--- src/rtl/color_pkg.sv ---
// Shared color definitions for the nibble assembler and the color fader:
// channel widths, the fader state type and RGB slice helpers.
package color_pkg;

    localparam int CHAN_W  = 8;
    localparam int COLOR_W = 24;

    typedef enum logic {
        IDLE = 1'b0,
        FADE = 1'b1
    } fadeState_e;

    function automatic logic [CHAN_W-1:0] chanR(input logic [COLOR_W-1:0] color);
        return color[23:16];
    endfunction

    function automatic logic [CHAN_W-1:0] chanG(input logic [COLOR_W-1:0] color);
        return color[15:8];
    endfunction

    function automatic logic [CHAN_W-1:0] chanB(input logic [COLOR_W-1:0] color);
        return color[7:0];
    endfunction

endpackage

--- src/rtl/color_fader_if.sv ---
// Signal bundle between the color assembler / top-level FSM and the color fader.
interface color_fader_if;
    import color_pkg::*;

    logic [COLOR_W-1:0] target_color;
    logic               load;
    logic [COLOR_W-1:0] current_color;
    logic               busy;
    logic               fade_done;
    logic               pwm_r;
    logic               pwm_g;
    logic               pwm_b;

    modport master (
        output target_color, load,
        input  current_color, busy, fade_done, pwm_r, pwm_g, pwm_b
    );

    modport slave (
        input  target_color, load,
        output current_color, busy, fade_done, pwm_r, pwm_g, pwm_b
    );

endinterface

--- src/rtl/color_fader_fade_channel.sv ---
// One color channel of the fader: current/target registers, the one-LSB step
// toward the target, and the PWM compare against the shared counter.
module fade_channel
    import color_pkg::*;
(
    input  logic              clk,
    input  logic              reset,
    input  logic              load_i,
    input  logic [CHAN_W-1:0] target_i,
    input  logic              step_i,
    input  logic [CHAN_W-1:0] pwmCnt_i,
    output logic [CHAN_W-1:0] current_o,
    output logic              atTarget_o,
    output logic              pwm_o
);

    logic [CHAN_W-1:0] current_q, current_d;
    logic [CHAN_W-1:0] target_q, target_d;
    logic [CHAN_W-1:0] stepped;
    logic              pwm_q;

    always_comb begin
        stepped = current_q;
        if (current_q < target_q) begin
            stepped = current_q + CHAN_W'(1);
        end else if (current_q > target_q) begin
            stepped = current_q - CHAN_W'(1);
        end
        current_d = step_i ? stepped : current_q;
        target_d  = load_i ? target_i : target_q;
    end

    // Reports whether this channel lands on its target if the pending step is taken.
    assign atTarget_o = (stepped == target_q);

    always_ff @(posedge clk or negedge reset) begin
        if (!reset) begin
            current_q <= '0;
            target_q  <= '0;
            pwm_q     <= 1'b0;
        end else begin
            current_q <= current_d;
            target_q  <= target_d;
            pwm_q     <= (pwmCnt_i < current_q);
        end
    end

    assign current_o = current_q;
    assign pwm_o     = pwm_q;

endmodule

--- src/rtl/color_fader.sv ---
// Color fader top: latches targets on load, ramps three channels one LSB per
// step, and drives registered PWM outputs from a shared free-running counter.
module color_fader
    import color_pkg::*;
#(
    parameter int STEP_DIV = 1024
) (
    input  logic          clk,
    input  logic          reset,
    color_fader_if.slave  bus
);

    localparam int TIMER_W = (STEP_DIV > 2) ? $clog2(STEP_DIV) : 1;
    localparam logic [TIMER_W-1:0] TICK_LAST = TIMER_W'(STEP_DIV - 1);

    fadeState_e         state_q, state_d;
    logic [TIMER_W-1:0] stepTimer_q, stepTimer_d;
    logic               fadeDone_q, fadeDone_d;
    logic [CHAN_W-1:0]  pwmCnt_q;

    logic               stepTick;
    logic               doStep;
    logic [2:0]         chanAtTarget;
    logic [CHAN_W-1:0]  curR, curG, curB;
    logic [COLOR_W-1:0] currentColor;

    fade_channel uChanR (
        .clk        (clk),
        .reset      (reset),
        .load_i     (bus.load),
        .target_i   (chanR(bus.target_color)),
        .step_i     (doStep),
        .pwmCnt_i   (pwmCnt_q),
        .current_o  (curR),
        .atTarget_o (chanAtTarget[2]),
        .pwm_o      (bus.pwm_r)
    );

    fade_channel uChanG (
        .clk        (clk),
        .reset      (reset),
        .load_i     (bus.load),
        .target_i   (chanG(bus.target_color)),
        .step_i     (doStep),
        .pwmCnt_i   (pwmCnt_q),
        .current_o  (curG),
        .atTarget_o (chanAtTarget[1]),
        .pwm_o      (bus.pwm_g)
    );

    fade_channel uChanB (
        .clk        (clk),
        .reset      (reset),
        .load_i     (bus.load),
        .target_i   (chanB(bus.target_color)),
        .step_i     (doStep),
        .pwmCnt_i   (pwmCnt_q),
        .current_o  (curB),
        .atTarget_o (chanAtTarget[0]),
        .pwm_o      (bus.pwm_b)
    );

    assign currentColor = {curR, curG, curB};
    assign stepTick     = (state_q == FADE) && (stepTimer_q == TICK_LAST);

    // A load restarts the step timer, so it pre-empts a coincident step tick.
    always_comb begin
        state_d     = state_q;
        stepTimer_d = '0;
        fadeDone_d  = 1'b0;
        doStep      = 1'b0;
        if (state_q == FADE && !stepTick) begin
            stepTimer_d = stepTimer_q + TIMER_W'(1);
        end
        if (bus.load) begin
            stepTimer_d = '0;
            if (bus.target_color == currentColor) begin
                state_d    = IDLE;
                fadeDone_d = 1'b1;
            end else begin
                state_d = FADE;
            end
        end else if (stepTick) begin
            doStep = 1'b1;
            if (&chanAtTarget) begin
                state_d    = IDLE;
                fadeDone_d = 1'b1;
            end
        end
    end

    always_ff @(posedge clk or negedge reset) begin
        if (!reset) begin
            state_q     <= IDLE;
            stepTimer_q <= '0;
            fadeDone_q  <= 1'b0;
            pwmCnt_q    <= '0;
        end else begin
            state_q     <= state_d;
            stepTimer_q <= stepTimer_d;
            fadeDone_q  <= fadeDone_d;
            pwmCnt_q    <= pwmCnt_q + CHAN_W'(1);
        end
    end

    assign bus.current_color = currentColor;
    assign bus.busy          = (state_q == FADE);
    assign bus.fade_done     = fadeDone_q;

endmodule

--- src/flat_wrapper.sv ---
// flat-port wrapper written by rule: the top's interface ports become plain ports
module color_fader_flat import color_pkg::*;
#(
    parameter int STEP_DIV = 1024
)
  (clk, reset, bus_target_color, bus_load, bus_current_color, bus_busy, bus_fade_done, bus_pwm_r, bus_pwm_g, bus_pwm_b);
  color_fader_if bus_i ();
  input  logic clk;
  input  logic reset;
  input wire logic [$bits(bus_i.target_color)-1:0] bus_target_color;
  input wire logic [$bits(bus_i.load)-1:0] bus_load;
  output wire logic [$bits(bus_i.current_color)-1:0] bus_current_color;
  output wire logic [$bits(bus_i.busy)-1:0] bus_busy;
  output wire logic [$bits(bus_i.fade_done)-1:0] bus_fade_done;
  output wire logic [$bits(bus_i.pwm_r)-1:0] bus_pwm_r;
  output wire logic [$bits(bus_i.pwm_g)-1:0] bus_pwm_g;
  output wire logic [$bits(bus_i.pwm_b)-1:0] bus_pwm_b;
  assign bus_i.target_color = bus_target_color;
  assign bus_i.load = bus_load;
  assign bus_current_color = bus_i.current_color;
  assign bus_busy = bus_i.busy;
  assign bus_fade_done = bus_i.fade_done;
  assign bus_pwm_r = bus_i.pwm_r;
  assign bus_pwm_g = bus_i.pwm_g;
  assign bus_pwm_b = bus_i.pwm_b;
  color_fader #(.STEP_DIV(STEP_DIV)) u_core (.clk(clk), .reset(reset), .bus(bus_i));
endmodule
--- config.mk ---
export PLATFORM = ihp-sg13g2
export DESIGN_NAME = color_fader_flat
export DESIGN_NICKNAME = d
export VERILOG_FILES = /design/src/rtl/color_pkg.sv /design/src/rtl/color_fader_if.sv /design/src/rtl/color_fader_fade_channel.sv /design/src/rtl/color_fader.sv /design/src/flat_wrapper.sv
export SDC_FILE = /design/constraint.sdc
export NUM_CORES = 1
export LEC_CHECK = 0
export BUFFER_PORTS_ARGS = -buffer_cell sg13g2_buf_2
export CAP_MARGIN = 20
export CORE_ASPECT_RATIO = 0.5
export CORE_MARGIN = 20
export CORE_UTILIZATION = 25
export CTS_CLUSTER_SIZE = 7
export DETAILED_ROUTE_END_ITERATION = 8
export GPL_ROUTABILITY_DRIVEN = 1
export PLACE_DENSITY = 0.37
export RECOVER_POWER = 100
export SYNTH_ARGS = -nofsm -noshare
export SYNTH_HDL_FRONTEND = slang
export SYNTH_SLANG_ARGS = --single-unit
--- constraint.sdc ---
create_clock -name clk -period 1.9 [get_ports clk]
set_input_delay 0.095 -clock clk [delete_from_list [all_inputs] [get_ports clk]]
set_output_delay 0.095 -clock clk [all_outputs]
set_load 0.05 [all_outputs]
==> run metrics <==
Slowest cell on crit path=dfrbpq_2; die height=approximately 180 microns; Worst EP arrival=between 2 and 2.5 ns; Peak Freq=roughly 500 MHz; Reg clk slew, reported paths=~0.03 ns; hold endpoint=u_core.uChanR.target_q[1]; DR WL Metal3=between 10 and 15 mm; CP max stage delay=about 0.22 ns; DR DRC count=0; DP HPWL=about 23 mm; Clock Latency Late Sink=about 0.30 ns; Wirelength per Cell=approximately 30 microns; Hold WC Path Type=input pin to register; startpoint types=register; Placed Area=11400 sq um; pre-CTS setup slack=-0.322 ns; grt total ovfl=0; vias in the first global route=between 6000 and 7000; clock skew=slightly above 0.006 ns; Pleak=1.54 uW; die area=about 57000 sq um; Top Ports=56; H-tree depth=4; #FFs+latches synth=71; Final Cycle Share=1.05; unique cell type count in the Yosys netlist=31; tap cells=0; Ant. Diodes=0; layout cell share with drive strength beyond 1=0.118; TritonCTS buffer count=17; wl on Metal2=about 14 mm; Max-Slew Margin vs Limit=0.883; pin count of the biggest net entering global routing=17; initial antenna violation count=0; max-fanout violation count=1; total track usage=0.0682; Yosys top cell area share=0.363; area grow syn2layout=34.9%; Max FO, Critical Path=5; Post-Route WL=about 28 mm; # rows=35; slack of the worst reg-to-reg path=-0.09 ns; post-route cell area=12900 sq um; Die Wd=roughly 320 microns; first-pass GRT wire length=around 43 mm; Final min period=slightly below 2 ns; Synth area leaders=dfrbpq_1 36%, xnor2_1 8.3%, xor2_1 6.5%; P per Cell Area=roughly 350 nW/um^2; final hold vios=0; Placer Congestion=roughly 0.47; YS warnings=1; Highest Signal Layer=Metal5; sequential area share after synthesis=0.363; Worst EP required=around 2.1 ns; ANT nets after route=0; Mapped Area=between 9000 and 10000 sq um; core area=36600 sq um; Hold Path Stages=3; Max-Cap Viols=0; Mapped Nets=a little under 700; TritonCTS clock tree=built; Buf/Inv on CP=2; Avg Inst Size Synth=14.7 sq um; r2r endpoint=u_core.bus.fade_done; Post-Synthesis Cells=652; vias=5536; worst hold margin=approximately 0.021 ns; routed wl Metal4=about 440 microns; drt first pass iters=6; CTS Buffer Depth=2; cell taking the most area after synthesis=dfrbpq_1; RSZ-0062 raised after global routing=true; port bufs=55; Setup CP Type=register to register; Worst R2R Path Depth=12; CP Capture Type=register; number of nets in the layout=around 980; initial core utilization=0.262; final max-slew violation count=0; status=finished, violations left; min-delay src=bus_target_color[17]; worst setup margin=-0.0862 ns; 1st-iter DRT viols=between 150 and 200; total chip power=roughly 4500 uW; failing checks=fanout limit, setup timing; crit path cell chain=buf_1, xor2_1, nor4_2, nand4_1, o21ai_1, buf_1, nand4_1, nor4_2, nand4_1, or4_1, nor4_2, a21o_1; Sink Count=between 70 and 80; peak supply drop=approximately 0.015 V; delay-heaviest family, CP=simple AND/OR/NAND/NOR gates; DR vias/cell=between 5 and 6; r2r startpoint=u_core.uChanB.current_o[1]; Slew @ Worst Pin=slightly below 0.3 ns; endpoints failing setup=2; clock root buffer=buf_8
==> logic make-up after synthesis <==
| group | Yosys count | share of synthesized area |
|---|---|---|
| and+or+nand+nor | 242 | 0.229 |
| DFF | 71 | 0.363 |
| AOI/OAI and AO/OA | 128 | 0.135 |
| buffers and inverters | 86 | 0.0724 |
| muxes | 27 | 0.0512 |
| xor gates and xnor gates | 98 | 0.149 |
==> state kept, by name, summed over array words and instances (netlist names) <==
register                 cells
u_core.bus.busy              1
u_core.uChanR.target_q       8
u_core.uChanB.pwm_o          1
u_core.uChanG.current_o      8
u_core.uChanR.current_o      8
u_core.uChanR.pwm_o          1
u_core.uChanB.current_o      8
u_core.stepTimer_q          10
u_core.uChanG.target_q       8
u_core.bus.fade_done         1
u_core.uChanG.pwm_o          1
u_core.pwmCnt_q              8
u_core.uChanB.target_q       8
==> worst reg2reg max path, stage delays in order (launching register included) <==
cell	delay, ns
dfrbpq_2	0.22
buf_1	0.10
xor2_1	0.13
nor4_2	0.19
nand4_1	0.14
o21ai_1	0.14
buf_1	0.11
nand4_1	0.16
nor4_2	0.12
nand4_1	0.14
or4_1	0.20
nor4_2	0.12
a21o_1	0.11
==> area by class of cell <==
cell class	instances	area, sq um
multi-input cells	495	5520
flip-flops and latches	71	3510
clock buffers	23	793
fillers	2433	23700
inverters	36	198
clock inverters	9	49.0
repair buffers	336	2850
==> routing by layer <==
layer   global-route usage  up-vias
Metal5                   0        -
Metal4                   0        5
Metal3               0.127       92
Metal2               0.147     2529
Metal1                   -     2910
==> worst max path at each step <==
stage,start,endpoint,slack [ns],cells after the start
floorplan,u_core.uChanB.current_o[3],u_core.bus.fade_done,-0.04,11
global placement,u_core.uChanG.current_o[1],u_core.bus.fade_done,-0.37,11
detailed placement,u_core.uChanG.current_o[1],u_core.bus.fade_done,-0.32,11
CTS,u_core.uChanB.current_o[5],u_core.bus.fade_done,-0.06,11
global route,u_core.uChanB.current_o[7],u_core.bus.fade_done,-0.17,13
finish,u_core.uChanB.current_o[1],u_core.bus.fade_done,-0.09,12
==> metrics by stage <==
step,TNS (ns),instances,util
final,-0.134,970,0.353
after global routing,-0.315,970,0.353
after CTS,-0.0725,961,0.350
after global placement,-0.730,891,0.311
after detailed placement,-0.608,891,0.311
after floorplan,-0.0409,652,-
==> power by group <==
| part | internal [uW] | switching [uW] |
|---|---|---|
| Clock | 1310 | 611 |
| Combinational | 254 | 279 |
| Sequential | 2020 | 25.2 |
==> cells in the mapped netlist, drive strengths merged <==
library cell	count
nand3	16
a21oi	33
nor3	15
nor4	14
o21ai	58
nand4	19
or2	4
buf	50
nor2b	14
nand3b	2
inv	36
a221oi	14
xor2	43
a21o	9
and3	6
nand2b	22
and4	4
dfrbpq	71
and2	15
xnor2	55
or3	1
nand2	43
or4	9
nor2	58
a22oi	14
mux2	27
==> layout by cell type, fill, tap and decap left out, drive strengths merged, types with 6 or more instances in the layout <==
cell type,count
nor2,58
nand3,16
nand2,43
and2,15
a221oi,14
and3,6
a21o,9
nand2b,22
nor4,14
nand4,19
nor2b,14
dfrbpq,71
buf,338
a21oi,33
dlygate4sd3,21
o21ai,58
xnor2,55
a22oi,14
xor2,43
mux2,27
inv,45
or4,9
nor3,15
==> what timing repair did <==
item | CTS | global route
endpoints found under the hold margin | 20 | 0
pin swaps | 15 | 16
setup buffers | 18 | 10
setup endpoints to repair | 3 | 5
gates resized for setup | 20 | 22
hold buffers | 21 | 0
Power figures use the tool's default switching activity.
